==> config.mk <==
export PLATFORM = asap7
export DESIGN_NAME = mux_nin_1out_reg
export DESIGN_NICKNAME = d
export VERILOG_FILES = /design/src/rtl/mux_defs.sv /design/src/rtl/rr_arbiter_n.sv /design/src/rtl/mux_nin_1out_reg.sv
export SDC_FILE = /design/constraint.sdc
export NUM_CORES = 1
export LEC_CHECK = 0
export BUFFER_PORTS_ARGS = -buffer_cell BUFx2_ASAP7_75t_R
export CORE_UTILIZATION = 50
export CORNER = TC
export CTS_CLUSTER_DIAMETER = 30
export DETAILED_ROUTE_END_ITERATION = 8
export GPL_ROUTABILITY_DRIVEN = 1
export GPL_TIMING_DRIVEN = 0
export PLACE_DENSITY = 0.9
export SLEW_MARGIN = 20
export SYNTH_ARGS = -nofsm -noshare
export SYNTH_HDL_FRONTEND = slang
export SYNTH_SLANG_ARGS = --single-unit
==> constraint.sdc <==
# times in ps, capacitances in fF
create_clock -name clk -period 870 [get_ports clk]
set_input_delay 261 -clock clk [delete_from_list [all_inputs] [get_ports clk]]
set_output_delay 261 -clock clk [all_outputs]
set_load 2 [all_outputs]
==> src/rtl/mux_defs.sv <==
// Shared constants and helpers for the registered N:1 mux family.
package mux_defs;

  localparam logic MODO_FIJO = 1'b0;
  localparam logic MODO_RR   = 1'b1;

  // Bits needed to encode v distinct values (v >= 2).
  function automatic int unsigned clog2(input int unsigned v);
    int unsigned r;
    r = 0;
    for (int unsigned i = 0; i < 32; i++)
      if ((64'd1 << i) < 64'(v)) r = i + 1;
    return r;
  endfunction

endpackage

==> src/rtl/rr_arbiter_n.sv <==
// Combinational rotating-priority arbiter: first request at or after ptr wins.
module rr_arbiter_n #(
  parameter int unsigned NIN  = 4,
  parameter int unsigned SELW = 2
) (
  input  logic [NIN-1:0]  req,
  input  logic [SELW-1:0] ptr,
  input  logic            en,
  output logic [NIN-1:0]  gnt,
  output logic [SELW-1:0] idx,
  output logic            any_grant
);

  always_comb begin
    int unsigned c;
    logic [SELW-1:0] ci;
    gnt       = '0;
    idx       = '0;
    any_grant = 1'b0;
    c         = 0;
    ci        = '0;
    for (int unsigned k = 0; k < NIN; k++) begin
      c = 32'(ptr) + k;
      if (c >= NIN) c = c - NIN;
      ci = SELW'(c);
      if (en && !any_grant && req[ci]) begin
        any_grant = 1'b1;
        gnt[ci]   = 1'b1;
        idx       = ci;
      end
    end
  end

endmodule

==> src/rtl/mux_nin_1out_reg.sv <==
// Registered N:1 mux with valid/ready per channel, fixed-select or round-robin.
// Optional registered even-parity output when MUX_PARIDAD_EN is defined.
module mux_nin_1out_reg
  import mux_defs::*;
#(
  parameter int unsigned DB   = 32,
  parameter int unsigned NIN  = 4,
  parameter int unsigned SELW = clog2(NIN)
) (
  input  logic              clk,
  input  logic              reset_n,
  input  logic [NIN*DB-1:0] datos_in,
  input  logic [NIN-1:0]    valid_in,
  output logic [NIN-1:0]    ready_in,
  input  logic [SELW-1:0]   sel,
  input  logic              modo,
  output logic [DB-1:0]     salida,
  output logic [SELW-1:0]   canal_out,
  output logic              valid_out,
  input  logic              ready_out
`ifdef MUX_PARIDAD_EN
  ,
  output logic              paridad_out
`endif
);

  logic            en;
  logic            sel_ok;
  logic [NIN-1:0]  req;
  logic [NIN-1:0]  gnt;
  logic [SELW-1:0] g_idx;
  logic            any_g;
  logic [SELW-1:0] ptr;
  logic [DB-1:0]   dato_g;

  assign en     = !valid_out || ready_out;
  assign sel_ok = 32'(sel) < NIN;

  // Fixed mode reuses the arbiter by presenting at most one request.
  always_comb begin
    req = '0;
    if (modo == MODO_RR) begin
      req = valid_in;
    end else begin
      for (int unsigned i = 0; i < NIN; i++)
        req[i] = valid_in[i] && sel_ok && (sel == SELW'(i));
    end
  end

  rr_arbiter_n #(
    .NIN  (NIN),
    .SELW (SELW)
  ) u_arb (
    .req       (req),
    .ptr       (ptr),
    .en        (en && reset_n),
    .gnt       (gnt),
    .idx       (g_idx),
    .any_grant (any_g)
  );

  assign ready_in = gnt;

  always_comb begin
    dato_g = '0;
    for (int unsigned i = 0; i < NIN; i++)
      if (gnt[i]) dato_g = datos_in[i*DB +: DB];
  end

  always_ff @(posedge clk or negedge reset_n) begin
    if (!reset_n) begin
      salida    <= '0;
      canal_out <= '0;
      valid_out <= 1'b0;
      ptr       <= '0;
    end else if (any_g) begin
      salida    <= dato_g;
      canal_out <= g_idx;
      valid_out <= 1'b1;
      if (modo == MODO_RR)
        ptr <= (g_idx == SELW'(NIN - 1)) ? '0 : g_idx + 1'b1;
    end else if (ready_out) begin
      valid_out <= 1'b0;
    end
  end

`ifdef MUX_PARIDAD_EN
  always_ff @(posedge clk or negedge reset_n) begin
    if (!reset_n)   paridad_out <= 1'b0;
    else if (any_g) paridad_out <= ^dato_g;
  end
`endif

endmodule

==> tab_implementation.tex, run 1 <==
\begin{tabular}{lr}
\hline
Metric & Value \\
\hline
\multicolumn{2}{l}{\textbf{Run status}} \\
Result of the run & complete, no violations \\
\multicolumn{2}{l}{\textbf{Setup path}} \\
CP top delay family & simple AND/OR/NAND/NOR gates \\
Cell at the slowest stage of the critical path & OR5x1\_ASAP7\_75t\_R \\
Critical path launch point type & primary input \\
Most used cell along the critical path & AND2x2\_ASAP7\_75t\_R \\
Largest stage delay on the critical path & 48 ps \\
Peak fanout along the critical path & 39 \\
Category of the most critical setup path & in -> out \\
Critical-path cell list & BUFx10, OA21x2, BUFx4f, AND2x2, AO22x2, OR5x1, AND4x2, NAND2x1, BUFx3, AND2x2, BUFx2 \\
Critical path data required time & 609 ps \\
Endpoint kind of the worst setup timing path & primary output \\
Signal arrival time at the worst endpoint & 607 ps \\
Crit path buffers/inverters & 4 \\
\multicolumn{2}{l}{\textbf{Logic synthesis}} \\
Seq/Total Area, Yosys & 26.51\% \\
Biggest area contributors in the synthesized netlist & DFFASRHQNx1\_ASAP7\_75t\_R, AOI221x1\_ASAP7\_75t\_R, AO221x1\_ASAP7\_75t\_R \\
Top cells by count, synth & INVx1\_ASAP7\_75t\_R, DFFASRHQNx1\_ASAP7\_75t\_R, OR4x1\_ASAP7\_75t\_R, AO221x1\_ASAP7\_75t\_R, AOI22x1\_ASAP7\_75t\_R \\
Fraction of synthesis flops using an asynchronous set or reset pin & 100.0\% \\
Leading cell type by number of instances after synthesis & INVx1\_ASAP7\_75t\_R \\
Synth Cell Area & 52.91 sq um \\
Synthesized flop and latch total & 37 \\
Dominant register cell in the synthesized netlist & DFFASRHQNx1\_ASAP7\_75t\_R \\
Average cell area after synthesis & 0.1272 sq um \\
Count of warnings emitted by yosys & 1 \\
Unique masters post-synth & 35 \\
Synthesized instance count & 416 \\
Synth area leader & DFFASRHQNx1\_ASAP7\_75t\_R \\
Area share of the leading cell type in the synthesized netlist & 26.51\% \\
\multicolumn{2}{l}{\textbf{Floorplanning}} \\
Std-Cell Core Area & 102.5 sq um \\
Number of ports placed on the die boundary & 177 \\
Die height & 12.29 um \\
Horizontal extent of the die & 12.29 um \\
Area of the die & 150.9 sq um \\
FP Rows & 37 \\
Initial Utilization & 51.62\% \\
\multicolumn{2}{l}{\textbf{Pwr}} \\
VDD IR max & 2641 uV \\
Internal Pwr Total & 263.8 uW \\
Proportion of power drawn by combinational gates & 69.4\% \\
Relative contribution of the clock network to total power & 6.9\% \\
Power dissipated by switching net loads & 220.6 uW \\
Power density normalized to cell area & 6876 nW/um\^{}2 \\
Leak Pwr & 48.71 nW \\
Register share of total power & 23.7\% \\
Net Sw Frac & 45.53\% \\
\multicolumn{2}{l}{\textbf{GRT}} \\
Grt total ovfl & 0 \\
Vias in the first global route & 5031 \\
Maximum number of pins on one net before global-route repair & 40 \\
Global routing usage summed across all routing layers & 11.79\% \\
Global-route wire length before repair & 2310 um \\
\multicolumn{2}{l}{\textbf{Placement}} \\
Count of input and output buffers & 176 \\
Placer congestion estimate & 0.5561 \\
Post-detail-place hpwl & 1186 um \\
Instance area after placement & 69.47 sq um \\
Cell count after placement & 702 \\
\multicolumn{2}{l}{\textbf{Clock network}} \\
Clock buffers created by TritonCTS & 5 \\
Root Buffer Master & BUFx2\_ASAP7\_75t\_R \\
Setup Fix Bufs, Post-CTS & 0 \\
H-tree levels & 2 \\
Register clock-pin slew on the reported worst setup and hold paths & 34 ps \\
Clock latency reported for the late side of the worst-skew pair & 55 ps \\
Longest Clk Path Bufs & 2 \\
Total number of clock tree sinks & 37 \\
Post-CTS Hold Fix Bufs & 0 \\
Clock tree from TritonCTS & built \\
\multicolumn{2}{l}{\textbf{STA}} \\
Period utilisation layout & 99.79\% \\
Endpoints failing hold & 0 \\
Final setup vio count & 0 \\
Pins over their slew limit & 0 \\
Setup repair after global routing missed its margin & false \\
Post-route minimum period & 868.2 ps \\
Headroom to the max-slew limit & 74.26\% \\
Actual slew at the worst max-slew pin & 82.36 ps \\
Worst Clk Skew & 6.346 ps \\
Achievable Freq & 1152 MHz \\
\multicolumn{2}{l}{\textbf{Routing}} \\
Router iterations before antenna repair & 4 \\
Violation count after the first detailed-routing iteration & 201 \\
Vias after detailed routing & 5017 \\
Routed length per placed instance & 2.077 um \\
Routed vias/inst & 7.066 \\
Number of antenna-violating nets in the routed design & 0 \\
Post-Route WL & 1475 um \\
Residual DRC & 0 \\
\multicolumn{2}{l}{\textbf{Job}} \\
Max-cap check violation count & 0 \\
\multicolumn{2}{l}{\textbf{Cells and area}} \\
Final Cell Area & 70.45 sq um \\
Area added between synthesis and finish & 33.15\% \\
Total number of nets in the final design & 773 \\
Layout cell share with drive strength beyond 1 & 41.51\% \\
N\_diodes & 0 \\
Number of standard cells in the final layout excluding fillers & 710 \\
Number of fillers in the final layout & 559 \\
\multicolumn{2}{l}{\textbf{Min path}} \\
Class of the most critical hold timing path & reg -> reg \\
\hline
\end{tabular}
cells by family after synthesis:
logic type | count (synthesis) | share of synthesized area [%]
xor gates and xnor gates | 1 | 0.3031
DFF | 37 | 26.51
buffers and inverters | 148 | 17.36
AOI/OAI and AO/OA | 154 | 42.08
and+or+nand+nor | 75 | 13.67
other | 1 | 0.08267
repair_timing:
item	4_1_cts	5_1_grt
pin swaps	0	1
setup endpoints to repair	3	2
gates resized for setup	4	2
through the flow:
stage | power (mW) | hold slack (ps) | worst slack (ps) | setup TNS, ps | util (%)
2_1_floorplan | 0.3766 | 55.01 | 85.61 | 0 | -
3_3_place_gp | 0.4467 | 56.63 | -42.40 | -94.70 | 67.78
3_5_place_dp | 0.4519 | 56.90 | -47.70 | -111.4 | 67.78
4_1_cts | 0.4852 | 55.35 | 1.712 | 0 | 68.65
5_1_grt | 0.5053 | 56.62 | 1.341 | 0 | 68.73
6_report | 0.4844 | 55.57 | 1.838 | 0 | 68.73
worst register-to-register path: stages, from the launching register on:
cell and delay (ps):
DFFASRHQNx1_ASAP7_75t_R 94, INVx4_ASAP7_75t_R 24, AND2x2_ASAP7_75t_R 22, AO32x1_ASAP7_75t_R 38, AOI22x1_ASAP7_75t_R 36, OA211x2_ASAP7_75t_R 60, BUFx2_ASAP7_75t_R 38, OR4x1_ASAP7_75t_R 44
AO22x1_ASAP7_75t_R 33, AOI22x1_ASAP7_75t_R 15
area by class of cell:
| type | count | area (sq um) | area share (%) |
|---|---|---|---|
| tap | 74 | 2.158 | 3.063 |
| clock buffer | 8 | 0.8456 | 1.200 |
| buffer | 43 | 4.549 | 6.457 |
| tie | 37 | 1.618 | 2.297 |
| multi-input combinational | 230 | 29.66 | 42.09 |
| sequential | 37 | 14.03 | 19.91 |
| inverter | 105 | 4.636 | 6.581 |
| timing repair buffer | 176 | 12.96 | 18.40 |
path summary, 6_finish.rpt:
check                              end  slack (ps)  cells after the start        from
setup reg to reg            salida[11]         451                      9      ptr[0]
max in group asynchronous   salida[18]         638                      1     reset_n
hold / removal              salida[20]          56                      1  salida[20]
min in group asynchronous   salida[21]         195                      1     reset_n
setup / recovery           ready_in[3]           2                     11     reset_n
hold reg to reg             salida[20]          56                      1  salida[20]
placed cells by master (no fill, tap or decap), types with 5 or more instances in the layout:
master / synthesis / routed
AND2x2_ASAP7_75t_R: 14 / 14
AO21x1_ASAP7_75t_R: 8 / 8
AO221x1_ASAP7_75t_R: 32 / 32
AO22x1_ASAP7_75t_R: 27 / 27
AO22x2_ASAP7_75t_R: 10 / 10
AOI221x1_ASAP7_75t_R: 23 / 23
AOI22x1_ASAP7_75t_R: 29 / 29
BUFx2_ASAP7_75t_R: 23 / 204
BUFx3_ASAP7_75t_R: 6 / 6
BUFx4f_ASAP7_75t_R: 5 / 5
DFFASRHQNx1_ASAP7_75t_R: 37 / 37
INVx1_ASAP7_75t_R: 104 / 104
NAND2x1_ASAP7_75t_R: 16 / 16
OAI21x1_ASAP7_75t_R: 14 / 14
OR4x1_ASAP7_75t_R: 33 / 33
TIEHIx1_ASAP7_75t_R: 1 / 37
layer usage:
layer	track usage [%]	up-vias	wire [um]
M1	-	1926	-
M2	24.47	2596	465
M3	23.42	388	695
M4	3.882	107	187
M5	6.185	0	127
M6	0	0	0
M7	0	-	0
flip-flops by register name, indices dropped and copies added, names as in the netlist:
name       cells
canal_out      2
ptr            2
salida        32
valid_out      1
power by group through the flow:
stage	Combinational (mW)	Clock, mW	Sequential, mW
after global placement	0.331	0	0.116
after detailed placement	0.335	0	0.116
after CTS	0.337	0.0340	0.115
final	0.336	0.0336	0.115
after floorplan	0.263	0	0.113
after global routing	0.353	0.0357	0.116
(Power assumes the default switching activity.)
==> run 2: changes to the inputs <==
--- a/config.mk
+++ b/config.mk
@@ -11,7 +11,6 @@
 export CTS_CLUSTER_DIAMETER = 30
 export DETAILED_ROUTE_END_ITERATION = 8
 export GPL_ROUTABILITY_DRIVEN = 1
-export GPL_TIMING_DRIVEN = 0
 export PLACE_DENSITY = 0.9
 export SLEW_MARGIN = 20
 export SYNTH_ARGS = -nofsm -noshare
==> run 2 against run 1 <==
Effect of this change:
- routed wire length is 0.95% lower
- critical path depth is 1 lower
- sequential share of layout area increased by 1.2 points
==> tab_implementation.tex, run 2 (same netlist as run 1, synthesis figures left out) <==
\begin{tabular}{lr}
\hline
Metric & Value \\
\hline
\multicolumn{2}{l}{\textbf{Setup path}} \\
Endpoint kind of the worst setup timing path & primary output \\
Critical path launch point type & primary input \\
Peak fanout along the critical path & 13 (-67\%) \\
Category of the most critical setup path & in -> out \\
Signal arrival time at the worst endpoint & 567 ps (-40 ps) \\
Critical path data required time & 609 ps (about the same) \\
\multicolumn{2}{l}{\textbf{Pwr}} \\
Power density normalized to cell area & 6690 nW/um\^{}2 (-2.7\%) \\
VDD IR max & 2859 uV (+8.2\%) \\
Leak Pwr & 42.42 nW (-13\%) \\
\multicolumn{2}{l}{\textbf{Floorplanning}} \\
Initial Utilization & 51.62\% (unchanged) \\
Horizontal extent of the die & 12.29 um (unchanged) \\
FP Rows & 37 (unchanged) \\
Std-Cell Core Area & 102.5 sq um (unchanged) \\
Number of ports placed on the die boundary & 177 (unchanged) \\
Area of the die & 150.9 sq um (unchanged) \\
Die height & 12.29 um (unchanged) \\
\multicolumn{2}{l}{\textbf{Cells and area}} \\
Flip-flop count of the largest register after layout & 32 (unchanged) \\
Commonest cells after routing, fill and taps aside & BUFx2\_ASAP7\_75t\_R, INVx1\_ASAP7\_75t\_R, DFFASRHQNx1\_ASAP7\_75t\_R, TIEHIx1\_ASAP7\_75t\_R, OR4x1\_ASAP7\_75t\_R \\
Largest register by flop count & salida \\
Number of standard cells in the final layout excluding fillers & 678 (-4.5\%) \\
Final Cell Area & 66.59 sq um (-5.5\%) \\
Layout cell share with drive strength beyond 1 & 38.41\% (-3.1 points) \\
Biggest regs & salida x32, canal\_out x2, ptr x2 \\
Total number of nets in the final design & 742 (-4.0\%) \\
Commonest non-fill, non-tap cell in the layout & BUFx2\_ASAP7\_75t\_R \\
Area added between synthesis and finish & 25.85\% \\
N\_diodes & 0 (unchanged) \\
\multicolumn{2}{l}{\textbf{Clock network}} \\
Count of cells resized by post-cts repair & 0 (-4) \\
Clock tree from TritonCTS & built \\
Setup Fix Bufs, Post-CTS & 0 (unchanged) \\
Clock buffers created by TritonCTS & 5 (unchanged) \\
Register clock-pin slew on the reported worst setup and hold paths & 30 ps (-4 ps) \\
Total number of clock tree sinks & 37 (unchanged) \\
Clock latency reported for the late side of the worst-skew pair & 53 ps (-3 ps) \\
Longest Clk Path Bufs & 2 (unchanged) \\
H-tree levels & 2 (unchanged) \\
Post-CTS Hold Fix Bufs & 0 (unchanged) \\
Root Buffer Master & BUFx2\_ASAP7\_75t\_R \\
\multicolumn{2}{l}{\textbf{GRT}} \\
Maximum number of pins on one net before global-route repair & 35 (-13\%) \\
Global-route wire length before repair & 2288 um (-0.95\%) \\
Grt total ovfl & 0 (unchanged) \\
Vias in the first global route & 4873 (-3.1\%) \\
Global routing usage summed across all routing layers & 11.59\% (-0.20 points) \\
\multicolumn{2}{l}{\textbf{STA}} \\
Pins over their slew limit & 0 (unchanged) \\
Worst Clk Skew & 4.922 ps (-1.424 ps) \\
Headroom to the max-slew limit & 51.50\% (-23 points) \\
Setup repair after global routing missed its margin & false \\
Smallest hold slack & 55.88 ps (+0.3107 ps) \\
Final setup vio count & 0 (unchanged) \\
Endpoints failing hold & 0 (unchanged) \\
Worst path setup slack after routing & 41.69 ps (+39.85 ps) \\
Period utilisation layout & 95.21\% (-4.6 points) \\
Post-route minimum period & 828.3 ps (-39.85 ps) \\
Achievable Freq & 1207 MHz (+4.8\%) \\
Final setup TNS & 0 ps (unchanged) \\
Actual slew at the worst max-slew pin & 155.2 ps (+72.84 ps) \\
\multicolumn{2}{l}{\textbf{Routing}} \\
M3 wire length & 700 um (+0.72\%) \\
Vias after detailed routing & 4879 (-2.8\%) \\
Routed length per placed instance & 2.155 um (+3.7\%) \\
Post-Route WL & 1461 um (-0.95\%) \\
M4 routed WL & 205 um (+9.6\%) \\
Violation count after the first detailed-routing iteration & 104 (-48\%) \\
Uppermost signal routing layer after detailed routing & M5 \\
Wl on M2 & 449 um (-3.4\%) \\
Routed vias/inst & 7.196 (+1.8\%) \\
Residual DRC & 0 (unchanged) \\
Router iterations before antenna repair & 4 (unchanged) \\
Number of antenna-violating nets in the routed design & 0 (unchanged) \\
\multicolumn{2}{l}{\textbf{Placement}} \\
Placer congestion estimate & 0.5355 (-3.7\%) \\
Pre-CTS worst setup slack & 44.67 ps (+92.37 ps) \\
Count of input and output buffers & 176 (unchanged) \\
Instance area after placement & 65.97 sq um (-5.0\%) \\
Post-detail-place hpwl & 1110 um (-6.4\%) \\
Cell count after placement & 671 (-4.4\%) \\
\multicolumn{2}{l}{\textbf{Min path}} \\
Class of the most critical hold timing path & reg -> reg \\
\multicolumn{2}{l}{\textbf{Job}} \\
Max-cap check violation count & 0 (unchanged) \\
\multicolumn{2}{l}{\textbf{Run status}} \\
Result of the run & complete, no violations \\
\hline
\end{tabular}
-- run 2: worst max-delay path, stage by stage --
cell                 delay, ps
BUFx2_ASAP7_75t_R           18
INVx1_ASAP7_75t_R           19
OAI21x1_ASAP7_75t_R         20
AO32x1_ASAP7_75t_R          54
AO22x2_ASAP7_75t_R          46
AO21x1_ASAP7_75t_R          29
AO22x2_ASAP7_75t_R          49
AO21x1_ASAP7_75t_R          36
INVx1_ASAP7_75t_R           11
BUFx2_ASAP7_75t_R           21
-- run 2: path summary, 6_finish.rpt --
check | startpoint | cells after the start | slack, ps | to
min reg2reg | salida[19] | 1 | 56 | salida[19]
min in group asynchronous | reset_n | 2 | 225 | salida[8]
max in group asynchronous | reset_n | 2 | 613 | salida[29]
max reg2reg | ptr[0] | 9 | 335 | salida[16]
min | salida[19] | 1 | 56 | salida[19]
max | modo | 10 | 42 | ready_in[2]
-- run 2: where the power goes --
| group | switching [mW] | internal, mW | total [mW] | leakage, nW |
|---|---|---|---|---|
| combinational | 0.175 | 0.128 | 0.303 | 35.1 |
| sequential | 0.0227 | 0.0929 | 0.116 | 6.71 |
| clock | 0.0158 | 0.0108 | 0.0266 | 0.648 |
-- run 2: cell type report --
class / instances / area (sq um)
clock buffers: 7 / 0.6124
fillers: 579 / 35.91
inverters: 105 / 4.636
multi-input cells: 230 / 29.66
flip-flops and latches: 37 / 14.03
well taps: 74 / 2.158
tie cells: 37 / 1.618
repair buffers: 188 / 13.88
-- run 2: routing by layer --
layer  global-route usage (%)  up-vias
M2                      24.42     2468
M1                          -     1863
M3                      23.83      444
M7                          0        -
M5                      5.058        0
M4                      3.377      104
M6                          0        0
-- run 2: stage by stage --
step	power, mW	utilization, %
6_report	0.4455	64.96
2_1_floorplan	0.3766	-
4_1_cts	0.4453	64.96
5_1_grt	0.4638	64.96
3_5_place_dp	0.4189	64.37
3_3_place_gp	0.4137	64.37
==> run 3: changes to the inputs <==
--- a/config.mk
+++ b/config.mk
@@ -5,14 +5,15 @@
 export SDC_FILE = /design/constraint.sdc
 export NUM_CORES = 1
 export LEC_CHECK = 0
+export ABC_AREA = 1
 export BUFFER_PORTS_ARGS = -buffer_cell BUFx2_ASAP7_75t_R
 export CORE_UTILIZATION = 50
 export CORNER = TC
 export CTS_CLUSTER_DIAMETER = 30
 export DETAILED_ROUTE_END_ITERATION = 8
 export GPL_ROUTABILITY_DRIVEN = 1
-export PLACE_DENSITY = 0.9
-export SLEW_MARGIN = 20
+export PLACE_DENSITY = 0.88
+export SLEW_MARGIN = 0
 export SYNTH_ARGS = -nofsm -noshare
 export SYNTH_HDL_FRONTEND = slang
 export SYNTH_SLANG_ARGS = --single-unit
==> run 3 against run 2 <==
Effect of this change:
- clock power grew 46%
- count of clock-buffer cells in the layout is the same
- maximum frequency grew 0.75%
- global-route usage grew 0.30 points
- sequential power is essentially flat
- die area grew 13%
- combinational power grew 57%
- worst hold slack gained 5.9 ps
- synthesized area grew 15%
- utilization shrank 0.051 points
- synthesized cell count grew 23%
- worst setup slack gained 6.2 ps
- largest power group unchanged
- highest routed layer unchanged
==> tab_implementation.tex, run 3 <==
\begin{tabular}{lr}
\hline
Metric & Value \\
\hline
\multicolumn{2}{l}{\textbf{Floorplanning}} \\
Die height & 13.04 um (+6.1\%) \\
Area of the die & 170.1 sq um (+13\%) \\
Horizontal extent of the die & 13.04 um (+6.1\%) \\
Std-Cell Core Area & 118.4 sq um (+16\%) \\
Number of ports placed on the die boundary & 177 (unchanged) \\
Initial Utilization & 51.49\% (-0.13 points) \\
FP Rows & 40 (+8.1\%) \\
\multicolumn{2}{l}{\textbf{Clock network}} \\
Clock latency reported for the late side of the worst-skew pair & 56 ps (+4 ps) \\
Clock buffers created by TritonCTS & 5 (unchanged) \\
Total number of clock tree sinks & 37 (unchanged) \\
Clock tree from TritonCTS & built \\
Setup Fix Bufs, Post-CTS & 0 (unchanged) \\
Root Buffer Master & BUFx4\_ASAP7\_75t\_R \\
Register clock-pin slew on the reported worst setup and hold paths & 25 ps (-6 ps) \\
Count of cells resized by post-cts repair & 0 (unchanged) \\
Longest Clk Path Bufs & 2 (unchanged) \\
Post-CTS Hold Fix Bufs & 0 (unchanged) \\
H-tree levels & 2 (unchanged) \\
\multicolumn{2}{l}{\textbf{Setup path}} \\
Critical-path cell list & BUFx2, INVx1, AOI21x1, OAI21x1, AOI21x1, NOR3x1, INVx1, NOR3x1, NOR2x1, NAND2x1, AND2x2, BUFx2 \\
Start of the worst register-to-register path & ptr[0] \\
CP top delay family & simple AND/OR/NAND/NOR gates \\
R2R Setup Slk & 287 ps (-47 ps) \\
Cell at the slowest stage of the critical path & INVx1\_ASAP7\_75t\_R \\
Critical path data required time & 609 ps (about the same) \\
Signal arrival time at the worst endpoint & 561 ps (-6 ps) \\
Category of the most critical setup path & in -> out \\
Register-to-Register Path Depth & 14 (+5) \\
Crit path buffers/inverters & 4 (unchanged) \\
Peak fanout along the critical path & 6 (-7) \\
Largest stage delay on the critical path & 37 ps (-17 ps) \\
Endpoint of the worst-slack reg-to-reg timing path & salida[21] \\
Endpoint kind of the worst setup timing path & primary output \\
Critical path launch point type & primary input \\
\multicolumn{2}{l}{\textbf{Cells and area}} \\
Layout cell share with drive strength beyond 1 & 30.37\% (-8.0 points) \\
Area added between synthesis and finish & 26.07\% \\
Biggest regs & salida x32, canal\_out x2, ptr x2 \\
Commonest cells after routing, fill and taps aside & BUFx2\_ASAP7\_75t\_R, OAI21x1\_ASAP7\_75t\_R, INVx1\_ASAP7\_75t\_R, AOI21x1\_ASAP7\_75t\_R \\
Flip-flop count of the largest register after layout & 32 (unchanged) \\
Largest register by flop count & salida \\
Total number of nets in the final design & 845 (+14\%) \\
Number of standard cells in the final layout excluding fillers & 788 (+16\%) \\
Commonest non-fill, non-tap cell in the layout & BUFx2\_ASAP7\_75t\_R \\
N\_diodes & 0 (unchanged) \\
Post-layout utilization of the core & 64.91\% (about the same) \\
\multicolumn{2}{l}{\textbf{Logic synthesis}} \\
Unique masters post-synth & 28 (-20\%) \\
Synthesized flop and latch total & 37 (unchanged) \\
Fraction of synthesis flops using an asynchronous set or reset pin & 100.0\% (unchanged) \\
Leading cell type by number of instances after synthesis & OAI21x1\_ASAP7\_75t\_R \\
Biggest area contributors in the synthesized netlist & DFFASRHQNx1\_ASAP7\_75t\_R, OAI21x1\_ASAP7\_75t\_R, AOI21x1\_ASAP7\_75t\_R \\
Top cells by count, synth & OAI21x1\_ASAP7\_75t\_R, AOI21x1\_ASAP7\_75t\_R, INVx1\_ASAP7\_75t\_R, NAND2x1\_ASAP7\_75t\_R, NOR2x1\_ASAP7\_75t\_R \\
Synth Cell Area & 60.96 sq um (+15\%) \\
Count of warnings emitted by yosys & 1 (unchanged) \\
Average cell area after synthesis & 0.1195 sq um (-6.0\%) \\
Synthesized instance count & 510 (+23\%) \\
Seq/Total Area, Yosys & 23.01\% (-3.5 points) \\
Dominant register cell in the synthesized netlist & DFFASRHQNx1\_ASAP7\_75t\_R \\
Area share of the leading cell type in the synthesized netlist & 23.01\% (-3.5 points) \\
Synth area leader & DFFASRHQNx1\_ASAP7\_75t\_R \\
\multicolumn{2}{l}{\textbf{Job}} \\
Max-cap check violation count & 0 (unchanged) \\
\multicolumn{2}{l}{\textbf{Placement}} \\
Placer congestion estimate & 0.5494 (+2.6\%) \\
Post-detail-place hpwl & 1303 um (+17\%) \\
Count of input and output buffers & 176 (unchanged) \\
Cell count after placement & 780 (+16\%) \\
\multicolumn{2}{l}{\textbf{STA}} \\
Endpoints failing hold & 0 (unchanged) \\
Actual slew at the worst max-slew pin & 169.4 ps (+14.22 ps) \\
Setup repair after global routing missed its margin & false \\
Headroom to the max-slew limit & 47.05\% (-4.4 points) \\
Achievable Freq & 1216 MHz (+0.75\%) \\
Worst Clk Skew & 4.217 ps (-0.7048 ps) \\
Post-route minimum period & 822.1 ps (-6.204 ps) \\
Pins over their slew limit & 0 (unchanged) \\
Smallest hold slack & 61.81 ps (+5.924 ps) \\
Final setup TNS & 0 ps (unchanged) \\
Final setup vio count & 0 (unchanged) \\
Period utilisation layout & 94.50\% (-0.71 points) \\
\multicolumn{2}{l}{\textbf{GRT}} \\
Maximum number of pins on one net before global-route repair & 38 (+8.6\%) \\
Grt total ovfl & 0 (unchanged) \\
Global routing usage summed across all routing layers & 11.90\% (+0.30 points) \\
Vias in the first global route & 5516 (+13\%) \\
Global-route wire length before repair & 2604 um (+14\%) \\
\multicolumn{2}{l}{\textbf{Pwr}} \\
Leak Pwr & 53.19 nW (+25\%) \\
Power after layout & 627.3 uW (+41\%) \\
Power density normalized to cell area & 8163 nW/um\^{}2 (+22\%) \\
VDD IR max & 3732 uV (+31\%) \\
\multicolumn{2}{l}{\textbf{Routing}} \\
Routed vias/inst & 6.934 (-3.6\%) \\
Violation count after the first detailed-routing iteration & 79 (-24\%) \\
Number of antenna-violating nets in the routed design & 0 (unchanged) \\
Routed length per placed instance & 2.107 um (-2.2\%) \\
Residual DRC & 0 (unchanged) \\
Vias after detailed routing & 5464 (+12\%) \\
Router iterations before antenna repair & 3 (-1) \\
Post-Route WL & 1660 um (+14\%) \\
\multicolumn{2}{l}{\textbf{Run status}} \\
Result of the run & complete, no violations \\
\multicolumn{2}{l}{\textbf{Min path}} \\
Startpoint of the most critical hold path & valid\_out \\
Class of the most critical hold timing path & reg -> reg \\
Min-Delay Path Depth & 1 (unchanged) \\
Hold worst-path end & valid\_out \\
\hline
\end{tabular}
-- run 3: cell types whose count changed in the layout (fill, tap and decap cells not counted), sizes merged, moves of 9 or more --
cell	change
AND2	-12
AND3	+32
AO22	-37
AO221	-32
AOI21	+79
AOI211	+32
AOI22	-29
AOI221	-23
INV	-21
NAND2	+31
NAND3	+9
NOR2	+43
OAI21	+71
OR4	-34
-- run 3: worst max path at each step --
stage,from,endpoint,depth (start not counted)
detailed placement,sel[1],ready_in[3],12
CTS,sel[1],ready_in[3],12
global placement,sel[1],ready_in[3],12
finish,sel[1],ready_in[3],12
floorplan,sel[1],ready_in[3],11
global route,sel[1],ready_in[3],12
-- run 3: logic make-up (layout without fill, tap and decap cells) --
kind of cell	count (synthesis)	count (layout)	synth area share (%)
compound gates	203	203	41.64
simple gates	146	146	23.49
buf+inv	123	285	11.79
flops	37	37	23.01
other cells	1	37	0.07175
-- run 3: through the flow --
stage | instance area, sq um | setup slack [ps]
after floorplan | 62.53 | 45.19
after global placement | 75.85 | 66.99
after detailed placement | 75.85 | 51.47
after CTS | 76.85 | 50.82
after global routing | 76.85 | 40.15
final | 76.85 | 47.89
-- run 3: area by class of cell --
type                       count  area (sq um)
inverter                      83         3.762
clock inverter                 1       0.08748
clock buffer                   7        0.9185
sequential                    37         14.03
multi-input combinational    349         39.70
timing repair buffer         194         14.41
tap                           80         2.333
tie                           37         1.618
fill                         593         41.54
-- run 3: report_power, final --
| part | total (mW) | internal (mW) | switching, mW |
|---|---|---|---|
| logic | 0.475 | 0.174 | 0.301 |
| registers | 0.114 | 0.0957 | 0.0180 |
| clock network | 0.0388 | 0.0205 | 0.0182 |
-- run 3: worst reg2reg max path: cells and delay by family, from the launching register on --
kind,cells,stage delay (ps)
and+or+nand+nor,4,118
DFF,1,58
buffers and inverters,5,225
AOI/OAI and AO/OA,5,177
-- run 3: metal layers --
metal	share of wire, %	vias up	wire length, um	track usage [%]
M1	-	2047	-	-
M7	0	-	0	0
M5	6.3	0	105	3.910
M4	14	119	231	4.476
M3	49	479	821	25.28
M6	0	0	0	0
M2	30	2819	502	24.27
